$ cat src/rtl/showcase0_operand_feeder_pkg.sv
// Shared types for the Showcase0 operand feeder: operand record layout,
// feeder FSM states and a helper that assembles a record from its fields.
package showcase0_pkg;

   localparam int A_W = 32;
   localparam int B_W = 32;
   localparam int I_W = 2;

   typedef struct packed {
      logic [A_W-1:0] a;
      logic [B_W-1:0] b;
      logic [I_W-1:0] i;
      logic           e;
   } opnd_t;

   localparam int OPND_W = $bits(opnd_t);

   typedef enum logic [0:0] {
      IDLE  = 1'b0,
      APPLY = 1'b1
   } state_t;

   // b travels as raw bits; signedness is a downstream interpretation.
   function automatic opnd_t opnd_pack(
      input logic [A_W-1:0] a,
      input logic [B_W-1:0] b,
      input logic [I_W-1:0] i,
      input logic           e
   );
      opnd_t r;
      r.a = a;
      r.b = b;
      r.i = i;
      r.e = e;
      return r;
   endfunction

endpackage

$ cat src/rtl/showcase0_operand_feeder_fifo.sv
// Generic DEPTH x W synchronous FIFO with a combinational head read and an
// explicit occupancy count; push while full and pop while empty are ignored.
module showcase0_operand_fifo
   import showcase0_pkg::*;
#(
   parameter int DEPTH = 4,
   parameter int W     = OPND_W
) (
   input  logic                         clk,
   input  logic                         rst,
   input  logic                         push,
   input  logic                         pop,
   input  logic [W-1:0]                 din,
   output logic [W-1:0]                 dout,
   output logic                         full,
   output logic                         empty,
   output logic [$clog2(DEPTH+1)-1:0]   level
);

   localparam int PTR_W = $clog2(DEPTH);
   localparam int LVL_W = $clog2(DEPTH+1);

   logic [W-1:0]     mem [DEPTH];
   logic [PTR_W-1:0] wr_ptr;
   logic [PTR_W-1:0] rd_ptr;
   logic             do_push;
   logic             do_pop;

   assign full    = (level == LVL_W'(DEPTH));
   assign empty   = (level == LVL_W'(0));
   assign do_push = push && !full;
   assign do_pop  = pop && !empty;
   assign dout    = mem[rd_ptr];

   // Pointer and occupancy update; DEPTH is a power of two so pointers wrap naturally.
   always_ff @(posedge clk) begin
      if (rst) begin
         wr_ptr <= PTR_W'(0);
         rd_ptr <= PTR_W'(0);
         level  <= LVL_W'(0);
      end else begin
         if (do_push) begin
            wr_ptr <= wr_ptr + PTR_W'(1);
         end
         if (do_pop) begin
            rd_ptr <= rd_ptr + PTR_W'(1);
         end
         case ({do_push, do_pop})
            2'b10:   level <= level + LVL_W'(1);
            2'b01:   level <= level - LVL_W'(1);
            default: level <= level;
         endcase
      end
   end

   // Storage array; contents need no reset because level gates every read.
   always_ff @(posedge clk) begin
      if (do_push && !rst) begin
         mem[wr_ptr] <= din;
      end
   end

endmodule

$ cat src/rtl/showcase0_operand_feeder.sv
// Buffers operand sets from a valid/ready stream and applies each one to
// Showcase0 as registered levels for HOLD cycles, with a sample strobe.
module showcase0_operand_feeder
   import showcase0_pkg::*;
#(
   parameter int DEPTH     = 4,
   parameter int HOLD      = 3,
   parameter int SAMPLE_AT = 2
) (
   input  logic                         clk,
   input  logic                         rst,
   input  logic [31:0]                  din_a,
   input  logic [31:0]                  din_b,
   input  logic [1:0]                   din_i,
   input  logic                         din_e,
   input  logic                         din_vld,
   output logic                         din_rd,
   output logic [31:0]                  a,
   output logic [31:0]                  b,
   output logic [1:0]                   i,
   output logic                         e,
   output logic                         out_vld,
   output logic                         sample_stb,
   output logic [$clog2(DEPTH+1)-1:0]   level
);

   localparam int HC_W = (HOLD > 1) ? $clog2(HOLD) : 1;
   localparam logic [HC_W-1:0] HC_LAST   = HC_W'(HOLD - 1);
   localparam logic [HC_W-1:0] HC_SAMPLE = HC_W'(SAMPLE_AT);

   state_t            state;
   state_t            state_nxt;
   logic [HC_W-1:0]   hold_cnt;
   logic [HC_W-1:0]   hold_cnt_nxt;
   logic              load;
   logic              push;
   logic              full;
   logic              empty;
   logic [OPND_W-1:0] head_bits;
   opnd_t             head;
   opnd_t             din_word;

   assign din_rd   = !rst && !full;
   assign push     = din_vld && din_rd;
   assign din_word = opnd_pack(din_a, din_b, din_i, din_e);
   assign head     = opnd_t'(head_bits);

   showcase0_operand_fifo #(
      .DEPTH (DEPTH),
      .W     (OPND_W)
   ) u_fifo (
      .clk   (clk),
      .rst   (rst),
      .push  (push),
      .pop   (load),
      .din   (din_word),
      .dout  (head_bits),
      .full  (full),
      .empty (empty),
      .level (level)
   );

   // Next-state logic: a set is loaded from IDLE, or on the last hold cycle
   // so that back-to-back sets have no gap.
   always_comb begin
      state_nxt    = state;
      hold_cnt_nxt = hold_cnt;
      load         = 1'b0;
      case (state)
         IDLE: begin
            hold_cnt_nxt = HC_W'(0);
            if (!empty) begin
               load      = 1'b1;
               state_nxt = APPLY;
            end else begin
               state_nxt = IDLE;
            end
         end
         APPLY: begin
            if (hold_cnt == HC_LAST) begin
               hold_cnt_nxt = HC_W'(0);
               if (!empty) begin
                  load      = 1'b1;
                  state_nxt = APPLY;
               end else begin
                  state_nxt = IDLE;
               end
            end else begin
               hold_cnt_nxt = hold_cnt + HC_W'(1);
            end
         end
         default: begin
            state_nxt    = IDLE;
            hold_cnt_nxt = HC_W'(0);
         end
      endcase
   end

   // State, hold counter and registered outputs; strobe is derived from the
   // next values so it lines up with the hold_cnt it describes.
   always_ff @(posedge clk) begin
      if (rst) begin
         state      <= IDLE;
         hold_cnt   <= HC_W'(0);
         a          <= 32'd0;
         b          <= 32'd0;
         i          <= 2'd0;
         e          <= 1'b0;
         out_vld    <= 1'b0;
         sample_stb <= 1'b0;
      end else begin
         state      <= state_nxt;
         hold_cnt   <= hold_cnt_nxt;
         out_vld    <= (state_nxt == APPLY);
         sample_stb <= (state_nxt == APPLY) && (hold_cnt_nxt == HC_SAMPLE);
         if (load) begin
            a <= head.a;
            b <= head.b;
            i <= head.i;
            e <= head.e;
         end
      end
   end

endmodule

$ cat config.mk
export PLATFORM = asap7
export DESIGN_NAME = showcase0_operand_feeder
export DESIGN_NICKNAME = d
export VERILOG_FILES = /design/src/rtl/showcase0_operand_feeder_pkg.sv /design/src/rtl/showcase0_operand_feeder_fifo.sv /design/src/rtl/showcase0_operand_feeder.sv
export SDC_FILE = /design/constraint.sdc
export NUM_CORES = 1
export LEC_CHECK = 0
export BUFFER_PORTS_ARGS = -buffer_cell BUFx2_ASAP7_75t_R
export CORE_MARGIN = 1.5
export CORE_UTILIZATION = 60
export CORNER = TC
export CTS_CLUSTER_SIZE = 24
export DETAILED_ROUTE_END_ITERATION = 12
export PLACE_DENSITY = 0.82
export SLEW_MARGIN = 10
export SYNTH_ARGS = -nofsm -noshare
export SYNTH_HDL_FRONTEND = slang
export SYNTH_HIERARCHICAL = 1
export SYNTH_MINIMUM_KEEP_SIZE = 0
export SYNTH_SLANG_ARGS = --single-unit
$ cat constraint.sdc
# times in ps, capacitances in fF
create_clock -name clk -period 345 [get_ports clk]
set_input_delay 69 -clock clk [delete_from_list [all_inputs] [get_ports clk]]
set_output_delay 69 -clock clk [all_outputs]
set_load 0.5 [all_outputs]
==> summary.txt, run 1 <==
Synth
  • Top-area cell type share of the netlist area: a little under half
  • Mapped Area: 224.4 um2
  • Mapped Cells: about 1800
  • Async SR Flop Fraction: 0%
  • Primary FF master, synth: DFFHQNx1
  • Post-synthesis average cell area: around 0.13 um2
  • Synth area leaders: DFFHQNx1 45%, AO21x1 16%, AOI21x1 7.1%, OA211x2 7.1%, NOR2x1 5.4%
  • Post-synthesis sequential area ratio: a little under half
  • Yosys top cell by area: DFFHQNx1
  • Syn nets: around 1800
  • Synthesized flop and latch total: 347
  • Yosys warns: 33
  • Netlist cell types: 28

Worst setup path
  • CP arrival: ~440 ps
  • Critical Path RT: 429 ps
  • Worst setup path class: reg -> reg
  • Crit-path max FO: between 70 and 80
  • Worst setup EP type: register
  • Worst reg2reg path depth: 8
  • Worst setup SP type: register
  • R2R Setup Slk: -12 ps

Min path
  • Hold Path Depth: 3
  • Hold crit path type: in -> reg

Die
  • Chip Width: about 22 um
  • Initial core utilization: about three fifths
  • Top-Level Pins: 143
  • Num rows: between 70 and 80
  • Die ar.: approximately 500 um2
  • Die Y: approximately 22 um
  • Core Box Area: roughly 370 um2

Place
  • Post-detail-place hpwl: between 2000 and 3000 um
  • Routability-driven placement congestion ratio: roughly 0.55
  • Pre-CTS setup slack: roughly 22 ps
  • Number of port buffers: between 100 and 150

Global routing
  • GR peak layer: M2
  • Routing usage on M3: approximately 23%
  • Vias in the first global route: around 15000
  • All-Layer GR Usage: between 10% and 20%
  • Overflow after GRT: 0
  • GR Util M4: under 10%
  • First-pass GRT wire length: 7325 um
  • Largest net degree at the start of global routing: 97
  • GR Util M2: between 20% and 30%

Layout
  • N_diodes: 0
  • Multi-input gate area: 100.6 um2
  • Reg area: approximately 100 um2
  • Syn-to-layout area delta: 10.04%
  • Share of cells above drive strength 1: 25.21%
  • Fin util: approximately 67%
  • Final #Nets: slightly below 2000
  • Fillers: approximately 1800

Power
  • Internal: around 2.6 mW
  • P_leak: between 200 and 250 nW
  • Gate power share: 22.9%
  • Psw: 914.5 uW
  • Peak VDD IR: 4.181 mV
  • Reg power frac: ~50%
  • Clock Power Share: roughly 27%
  • Switching Fraction: 26.31%
  • Power per cell area: about 14000 mW/mm2

STA
  • RSZ-0062 raised after global routing: true
  • Tcrit/Tclk final: 103.6%
  • Hold Vio Cnt, Final: 0
  • Final clock skew: between 7 and 8 ps
  • Slew Limit Fails: 0
  • Hold Slack: between 10 and 15 ps
  • Final WS setup: -12.28 ps
  • Worst slew margin: between 30% and 40%
  • Final setup viols: 24
  • Least-Margin Pin Slew: roughly 200 ps
  • TNS Setup: -155.5 ps
  • Max Fclk: about 2800 MHz
  • Final min period: approximately 360 ps

Status
  • Failing checks: negative setup slack
  • Status: complete, but fails checks

Drt
  • Vias/cell: between 7 and 8
  • DRT Pass-1 Iters: 4
  • Iter 0 DRT Violations: between 400 and 500
  • WL/cell: 2.202 um
  • Post-route DRC violation count: 0
  • Vias: between 15000 and 20000
  • DRT Wirelength: approximately 4600 um
  • Antenna viol nets, final: 0

Clock network
  • Deepest clock path buffer count: 3
  • CTS tree: built
  • Reg clk slew, reported paths: ~17 ps
  • Cts bufs inserted: 41
  • Worst skew pair latency: around 100 ps
  • CTS root buffer: BUFx4
  • H-tree level count: 2
  • Clock sinks: 347

Run
  • Max cap viols: 0
==> worst paths after layout <==
path	start	to
max reg2reg	u_fifo/level[1]	u_fifo/mem[1][18]
min	din_a[27]	u_fifo/mem[3][62]
min reg2reg	u_fifo/mem[0][45]	u_fifo/mem[0][45]
max	u_fifo/level[1]	u_fifo/mem[1][18]
==> per-layer routing <==
layer,wire [um],vias up
M1,-,6217
M2,1692,8449
M3,2293,870
M4,447,166
M5,153,0
M6,0,0
M7,0,-
==> cell usage after synthesis, types with 15 or more instances <==
cell	number
AND3x1	73
AO21x1	403
AOI21x1	136
BUFx2	113
BUFx3	23
BUFx6f	15
DFFHQNx1	347
INVx1	215
NAND2x1	67
NOR2x1	138
OA211x2	136
OR3x1	70
==> cell type report <==
cell class | instances | share of cell area [%]
flip-flops and latches | 347 | 40.99
multi-input cells | 1050 | 40.75
repair buffers | 255 | 8.691
clock buffers | 71 | 4.009
inverters | 216 | 3.855
well taps | 142 | 1.677
clock inverters | 1 | 0.02952
==> power groups by stage <==
stage	Sequential (mW)	Combinational, mW	Clock [mW]
floorplan	1.77	0.659	0
global placement	1.78	0.768	0
detailed placement	1.78	0.779	0
CTS	1.75	0.797	0.938
global route	1.76	0.842	0.978
finish	1.75	0.797	0.934
==> worst max-delay path, stage by stage (launching register included) <==
cell	delay (ps)
DFFHQNx1	63
NAND2x2	18
NOR2x1	18
NOR2x1	17
AND2x2	29
OA211x2	49
BUFx16f	33
AOI21x1	31
AO21x1	22
==> cell usage in the layout, fill, tap and decap left out, drive strengths merged <==
cell / n
AND2: 7
BUF: 326
OA21: 5
OR2: 1
DFFHQN: 347
INV: 217
OR3: 70
OAI21: 3
AO21: 404
OR4: 2
AND4: 1
AOI21: 136
OA211: 136
AOI22: 1
AND3: 73
XOR2: 2
NOR2: 139
NAND2: 69
XNOR2: 1
==> stage by stage <==
| step | std cells | total power, mW | cell area [um2] |
|---|---|---|---|
| after floorplan | 1769 | 2.429 | 224.4 |
| after global placement | 1941 | 2.547 | 231.7 |
| after detailed placement | 1941 | 2.563 | 231.7 |
| after CTS | 2080 | 3.481 | 246.6 |
| after global routing | 2082 | 3.577 | 247.0 |
| final | 2082 | 3.476 | 247.0 |
==> cells by family (layout without fill, tap and decap cells) <==
group | count (synthesis) | after routing | share of synthesized area [%]
flip-flops | 347 | 347 | 45.09
AO/OA/AOI/OAI | 685 | 685 | 30.34
XOR/XNOR | 3 | 3 | 0.2144
buffers and inverters | 372 | 543 | 10.10
AND/OR/NAND/NOR | 362 | 362 | 14.26
==> registers in the layout, indices dropped and copies added (netlist names), named ones only <==
register / flops
hold_cnt: 1
e: 1
u_fifo/wr_ptr: 2
sample_stb: 1
i: 2
a: 32
b: 32
u_fifo/rd_ptr: 2
u_fifo/mem: 268
state: 1
u_fifo/level: 3
==> repair_timing <==
action                                  CTS  global route
gates resized for setup                   0             5
hold buffers                             67             1
setup buffers                             0             1
hold endpoints to repair                202             1
endpoints found under the setup margin    0            59
Note: power is estimated with default switching activity, not from simulation.
==> run 2, diff against run 1 <==
--- a/config.mk
+++ b/config.mk
@@ -6,12 +6,13 @@
 export NUM_CORES = 1
 export LEC_CHECK = 0
 export BUFFER_PORTS_ARGS = -buffer_cell BUFx2_ASAP7_75t_R
+export CORE_ASPECT_RATIO = 1.5
 export CORE_MARGIN = 1.5
-export CORE_UTILIZATION = 60
+export CORE_UTILIZATION = 50
 export CORNER = TC
 export CTS_CLUSTER_SIZE = 24
 export DETAILED_ROUTE_END_ITERATION = 12
-export PLACE_DENSITY = 0.82
+export PLACE_DENSITY = 0.7
 export SLEW_MARGIN = 10
 export SYNTH_ARGS = -nofsm -noshare
 export SYNTH_HDL_FRONTEND = slang
==> run 2 against run 1 <==
Against the previous run:
- the run still ends with negative setup slack unresolved
- setup slack improved by 10 ps
- clock skew rose by 1.3 ps
- flip-flop and latch count did not move
- critical path type unchanged
- via count fell by 3.3%
- critical path depth fell by 3
- wire length rose by 2.1%
- first-iteration DRC count fell by 18%
- largest cell class unchanged
- global-route usage fell by 1.5 points
- worst hold slack got worse by 7.6 ps
- sequential share of layout area rose by 0.96 points
==> summary.txt, run 2 (synthesis results as in run 1) <==
Status
  • Status: complete, but fails checks (unchanged)
  • Failing checks: negative setup slack (unchanged)

Clock network
  • Hold buffers post-CTS: 0 (was 67)
  • H-tree level count: 1 (was 2)
  • Post-CTS sizing: 0 (unchanged)
  • Reg clk slew, reported paths: 22 ps (was 17 ps)
  • Deepest clock path buffer count: 3 (unchanged)
  • Worst skew pair latency: 89 ps (was 100 ps)
  • Clock sinks: 347 (unchanged)
  • CTS tree: built (unchanged)
  • Cts bufs inserted: 19 (was 41)
  • CTS root buffer: BUFx8 (was BUFx4)

Drt
  • DRT Wirelength: 4680 um (was 4585 um)
  • Post-route DRC violation count: 0 (unchanged)
  • WL/cell: 2.319 um (was 2.202 um)
  • DRT Pass-1 Iters: 4 (unchanged)
  • Vias: 15180 (was 15700)
  • Vias/cell: 7.524 (was 7.542)
  • Iter 0 DRT Violations: 354 (was 434)
  • Antenna viol nets, final: 0 (unchanged)

Global routing
  • Largest net degree at the start of global routing: 105 (was 97)
  • Vias in the first global route: 13960 (was 14620)
  • Overflow after GRT: 0 (unchanged)
  • All-Layer GR Usage: 9.354% (was 10.89%)
  • First-pass GRT wire length: 7234 um (was 7325 um)

Worst setup path
  • Worst setup SP type: register (unchanged)
  • Worst setup path class: reg -> reg (unchanged)
  • Worst setup EP type: register (unchanged)
  • Critical Path RT: 427 ps (was 429 ps)
  • CP arrival: 429 ps (was 441 ps)
  • Crit-path max FO: 104 (was 78)

Die
  • Core Box Area: 443.2 um2 (was 369.6 um2)
  • Chip Width: 20.30 um (was 22.34 um)
  • Num rows: 95 (was 71)
  • Die ar.: 587.5 um2 (was 499.0 um2)
  • Initial core utilization: 50.63% (was 60.73%)
  • Top-Level Pins: 143 (unchanged)
  • Die Y: 28.95 um (was 22.34 um)

Layout
  • Fillers: 2277 (was 1832)
  • Share of cells above drive strength 1: 20.57% (was 25.21%)
  • Final instance area: 241.3 um2 (was 247.0 um2)
  • N_diodes: 0 (unchanged)
  • Syn-to-layout area delta: 7.530% (was 10.04%)
  • Most common cell after layout, fill and taps aside: AO21x1 (unchanged)
  • Non-filler instance count after layout: 2018 (was 2082)
  • Max reg flops: 268 (unchanged)
  • Largest regs: u_fifo/mem (268), a (32), b (32) (unchanged)
  • Final #Nets: 1888 (was 1981)
  • Most flop-heavy register: u_fifo/mem (unchanged)
  • Most frequent cells in the layout: 403 x AO21x1, 345 x DFFHQNx1, 213 x INVx1, 146 x BUFx2, 138 x NOR2x1 (was 403 x AO21x1, 345 x DFFHQNx1, 228 x BUFx2, 213 x INVx1, 137 x NOR2x1)

Power
  • Power per cell area: 13920 mW/mm2 (was 14080 mW/mm2)
  • Internal: 2.458 mW (was 2.561 mW)
  • Psw: 900.4 uW (was 914.5 uW)
  • P_leak: 216.4 nW (was 221.6 nW)
  • Reg power frac: 51.8% (was 50.2%)
  • Switching Fraction: 26.80% (was 26.31%)
  • Peak VDD IR: 4.666 mV (was 4.181 mV)
  • Clock Power Share: 24.8% (was 26.9%)
  • Gate power share: 23.4% (was 22.9%)

STA
  • Hold Slack: 3.282 ps (was 10.88 ps)
  • TNS Setup: -1.972 ps (was -155.5 ps)
  • Hold Vio Cnt, Final: 0 (unchanged)
  • Final setup viols: 1 (was 24)
  • Final clock skew: 8.840 ps (was 7.495 ps)
  • Tcrit/Tclk final: 100.6% (was 103.6%)
  • Final min period: 347.0 ps (was 357.3 ps)
  • Worst slew margin: 38.13% (was 37.53%)
  • Slew Limit Fails: 0 (unchanged)
  • RSZ-0062 raised after global routing: true (unchanged)
  • Final WS setup: -1.972 ps (was -12.28 ps)
  • Least-Margin Pin Slew: 198.0 ps (was 199.9 ps)
  • Max Fclk: 2882 MHz (was 2799 MHz)

Place
  • Post-detail-place hpwl: 2854 um (was 2888 um)
  • Routability-driven placement congestion ratio: 0.5397 (was 0.5487)
  • Dpl cells: 1987 (was 1941)
  • Number of port buffers: 142 (unchanged)
  • Area post-placement: 234.0 um2 (was 231.7 um2)

Min path
  • Hold crit path type: in -> reg (unchanged)

Run
  • Max cap viols: 0 (unchanged)
## run 2: routing by layer
layer	GRT usage, %	vias up	routed length, um
M7	0	-	0
M6	0	0	0
M5	1.985	0	125
M4	2.123	80	404
M3	19.60	719	2297
M2	21.64	8372	1852
M1	-	6012	-
## run 2: layout make-up
type                    instances  area (um2)  area share (%)
inverters                     216       9.521           3.945
repair buffers                184       17.12           7.093
flip-flops and latches        347       101.2           41.95
clock inverters                 3      0.3062          0.1269
clock buffers                  28       7.028           2.912
multi-input cells            1050       100.6           41.68
well taps                     190       5.540           2.296
## run 2: critical path, cell delays in order (launching register included)
cell      delay (ps)
DFFHQNx3          93
BUFx24            44
OA211x2           66
AO21x1            26
OR3x1             28
OA211x2           36
## run 2: path summary, 6_finish.rpt
path / startpoint / endpoint / slack, ps / cells after the start
max: register / a[22] / -2 / 5
min: din_a[4] / u_fifo/mem[1][39] / 3 / 2
max reg2reg: register / a[22] / -2 / 5
min reg2reg: u_fifo/rd_ptr[0] / register / 65 / 2
## run 2: repair_timing
action | 4_1_cts | 5_1_grt
setup buffers | 0 | 0
endpoints found under the setup margin | 0 | 16
endpoints found under the hold margin | 0 | 0
## run 2: power by group through the flow
stage / combinational (mW) / sequential, mW / clock [mW]
2_1_floorplan: 0.659 / 1.77 / 0
3_3_place_gp: 0.774 / 1.78 / 0
3_5_place_dp: 0.784 / 1.78 / 0
4_1_cts: 0.788 / 1.74 / 0.841
5_1_grt: 0.828 / 1.75 / 0.874
6_report: 0.785 / 1.74 / 0.834
## run 2: per-stage QoR
step,setup slack (ps),power [mW],utilization (%)
finish,-1.972,3.359,54.44
global route,-1.915,3.452,54.44
CTS,27.04,3.372,54.44
detailed placement,28.96,2.567,52.79
global placement,31.17,2.554,52.79
floorplan,21.00,2.429,-
==> run 3, diff against run 2 <==
--- a/config.mk
+++ b/config.mk
@@ -8,11 +8,10 @@
 export BUFFER_PORTS_ARGS = -buffer_cell BUFx2_ASAP7_75t_R
 export CORE_ASPECT_RATIO = 1.5
 export CORE_MARGIN = 1.5
-export CORE_UTILIZATION = 50
+export CORE_UTILIZATION = 30
 export CORNER = TC
 export CTS_CLUSTER_SIZE = 24
 export DETAILED_ROUTE_END_ITERATION = 12
-export PLACE_DENSITY = 0.7
 export SLEW_MARGIN = 10
 export SYNTH_ARGS = -nofsm -noshare
 export SYNTH_HDL_FRONTEND = slang
==> run 3 against run 2 <==
Against the previous run:
- the flow now finishes without violations
- design area increased by 3.5%
- sequential power barely moved
- via count increased by 0.30%
- die area grew 57%
- flip-flop and latch count unchanged
- critical endpoint is now u_fifo/mem[1][6]
==> summary.txt, run 3 (synthesis results as in run 1) <==
Drt
  • Post-route DRC violation count: 0 (unchanged)
  • Vias/cell: 7.126 (was 7.524)
  • DRT Pass-1 Iters: 4 (unchanged)
  • Vias: 15230 (was 15180)
  • Antenna viol nets, final: 0 (unchanged)
  • Iter 0 DRT Violations: 337 (was 354)
  • DRT Wirelength: 5227 um (was 4680 um)
  • WL/cell: 2.446 um (was 2.319 um)

Clock network
  • H-tree level count: 1 (unchanged)
  • Reg clk slew, reported paths: 19 ps (was 22 ps)
  • Deepest clock path buffer count: 3 (unchanged)
  • CTS tree: built (unchanged)
  • Cts bufs inserted: 20 (was 19)
  • CTS root buffer: BUFx8 (unchanged)
  • Worst skew pair latency: 92 ps (was 89 ps)
  • Clock sinks: 347 (unchanged)

Power
  • Switching Fraction: 26.61% (was 26.80%)
  • Clock Power Share: 28.0% (was 24.8%)
  • Peak VDD IR: 4.225 mV (was 4.666 mV)
  • Psw: 939.3 uW (was 900.4 uW)
  • Reg power frac: 49.3% (was 51.8%)
  • Internal: 2.591 mW (was 2.458 mW)
  • Gate power share: 22.8% (was 23.4%)
  • Power per cell area: 14140 mW/mm2 (was 13920 mW/mm2)
  • P_leak: 225.4 nW (was 216.4 nW)

STA
  • Final clock skew: 9.555 ps (was 8.840 ps)
  • Final setup viols: 0 (was 1)
  • Slew Limit Fails: 0 (unchanged)
  • Least-Margin Pin Slew: 201.4 ps (was 198.0 ps)
  • Worst slew margin: 37.06% (was 38.13%)
  • RSZ-0062 raised after global routing: false (was true)
  • Max Fclk: 2973 MHz (was 2882 MHz)
  • Tcrit/Tclk final: 97.48% (was 100.6%)
  • Final min period: 336.3 ps (was 347.0 ps)
  • Hold Vio Cnt, Final: 0 (unchanged)
  • TNS Setup: 0 ps (was -1.972 ps)
  • Hold Slack: 2.874 ps (was 3.282 ps)

Layout
  • Non-filler instance count after layout: 2137 (was 2018)
  • N_diodes: 0 (unchanged)
  • Max reg flops: 268 (unchanged)
  • Most flop-heavy register: u_fifo/mem (unchanged)
  • Final instance area: 249.7 um2 (was 241.3 um2)
  • Final #Nets: 1949 (was 1888)
  • Syn-to-layout area delta: 11.27% (was 7.530%)
  • Most frequent cells in the layout: 403 x AO21x1, 345 x DFFHQNx1, 213 x INVx1, 193 x BUFx2, 138 x NOR2x1 (was 403 x AO21x1, 345 x DFFHQNx1, 213 x INVx1, 146 x BUFx2, 138 x NOR2x1)
  • Share of cells above drive strength 1: 23.22% (was 20.57%)
  • Largest regs: u_fifo/mem (268), a (32), b (32) (unchanged)
  • Most common cell after layout, fill and taps aside: AO21x1 (unchanged)

Die
  • Chip Width: 25.33 um (was 20.30 um)
  • Die Y: 36.50 um (was 28.95 um)
  • Top-Level Pins: 143 (unchanged)
  • Die ar.: 924.5 um2 (was 587.5 um2)
  • Num rows: 123 (was 95)
  • Initial core utilization: 30.30% (was 50.63%)
  • Core Box Area: 740.6 um2 (was 443.2 um2)

Place
  • Dpl cells: 2048 (was 1987)
  • Routability-driven placement congestion ratio: 0.5462 (was 0.5397)
  • Number of port buffers: 142 (unchanged)
  • Area post-placement: 235.8 um2 (was 234.0 um2)
  • Post-detail-place hpwl: 3366 um (was 2854 um)

Worst setup path
  • Worst setup path class: reg -> reg (unchanged)
  • Worst setup SP type: register (unchanged)
  • R2R Setup Slk: 9 ps (was -2 ps)
  • Worst setup EP type: register (unchanged)
  • CP arrival: 409 ps (was 429 ps)
  • Critical Path RT: 417 ps (was 427 ps)
  • Crit-path max FO: 50 (was 104)

Global routing
  • GR peak layer: M2 (unchanged)
  • GR Util M4: 1.220% (was 2.123%)
  • All-Layer GR Usage: 6.567% (was 9.354%)
  • Largest net degree at the start of global routing: 85 (was 105)
  • Vias in the first global route: 14120 (was 13960)
  • Overflow after GRT: 0 (unchanged)
  • First-pass GRT wire length: 7846 um (was 7234 um)
  • GR Util M2: 14.21% (was 21.64%)
  • Routing usage on M3: 14.08% (was 19.60%)

Min path
  • Hold crit path type: in -> reg (unchanged)

Run
  • Max cap viols: 0 (unchanged)

Status
  • Status: finished, final reports clean (was complete, but fails checks)
-- run 3: cell types whose count changed in the layout (fill, tap and decap cells not counted) --
| cell | previous run | this run |
|---|---|---|
| BUFx2 | 146 | 193 |
| BUFx3 | 17 | 27 |
| BUFx16f | 16 | 19 |
| BUFx10 | 5 | 7 |
| BUFx24 | 6 | 8 |
| INVx6 | 2 | 0 |
| AND2x2 | 5 | 4 |
| AND2x4 | 2 | 3 |
| BUFx6f | 17 | 16 |
| CKINVDCx16 | 0 | 1 |
| INVx5 | 0 | 1 |
-- run 3: layout make-up --
cell class / count / area (um2)
Clock buffer: 31 / 8.835
Clock inverter: 3 / 0.6124
Fill cell: 3450 / 490.9
Inverter: 216 / 9.521
Multi-Input combinational cell: 1050 / 100.6
Sequential cell: 347 / 101.2
Tap cell: 246 / 7.173
Timing Repair Buffer: 244 / 21.71
-- run 3: path summary, 6_finish.rpt --
kind | from | end | cells after the start
max | u_fifo/level[0] | u_fifo/mem[1][6] | 8
min | din_b[21] | u_fifo/mem[3][24] | 2
max reg2reg | u_fifo/level[0] | u_fifo/mem[1][6] | 8
min reg2reg | u_fifo/rd_ptr[0] | register | 2
-- run 3: timing repair --
action | in CTS | in global routing
setup buffers | 0 | 5
endpoints found under the setup margin | 0 | 70
gates resized for setup | 0 | 3
endpoints found under the hold margin | 99 | 19
hold buffers | 40 | 9
-- run 3: routing by layer --
metal | share of wire [%] | routed length (um)
M7 | 0 | 0
M6 | 0 | 0
M5 | 4.3 | 226
M4 | 6.5 | 340
M3 | 51 | 2680
M2 | 38 | 1979
-- run 3: stage by stage --
stage                     total power, mW  utilization, %  worst slack (ps)
after floorplan                     2.429               -             21.00
after global placement              2.564           31.83             17.74
after detailed placement            2.577           31.83             17.87
after CTS                           3.551           33.50             15.02
after global routing                3.636           33.72             3.757
final                               3.530           33.72             8.680
-- run 3: critical path, cell delays in order (launching register included) --
cell and delay, ps:
DFFHQNx1 63, NAND2x2 18, NOR2x1 18, NOR2x1 18, AND2x4 24, OA211x2 48, BUFx10 37, AOI21x1 28
AO21x1 21
-- run 3: power by group through the flow --
stage               sequential, mW  combinational, mW  clock (mW)
global placement              1.78              0.784           0
CTS                           1.74              0.807        1.00
detailed placement            1.78              0.794           0
finish                        1.74              0.804       0.987
floorplan                     1.77              0.659           0
global route                  1.75              0.853        1.03
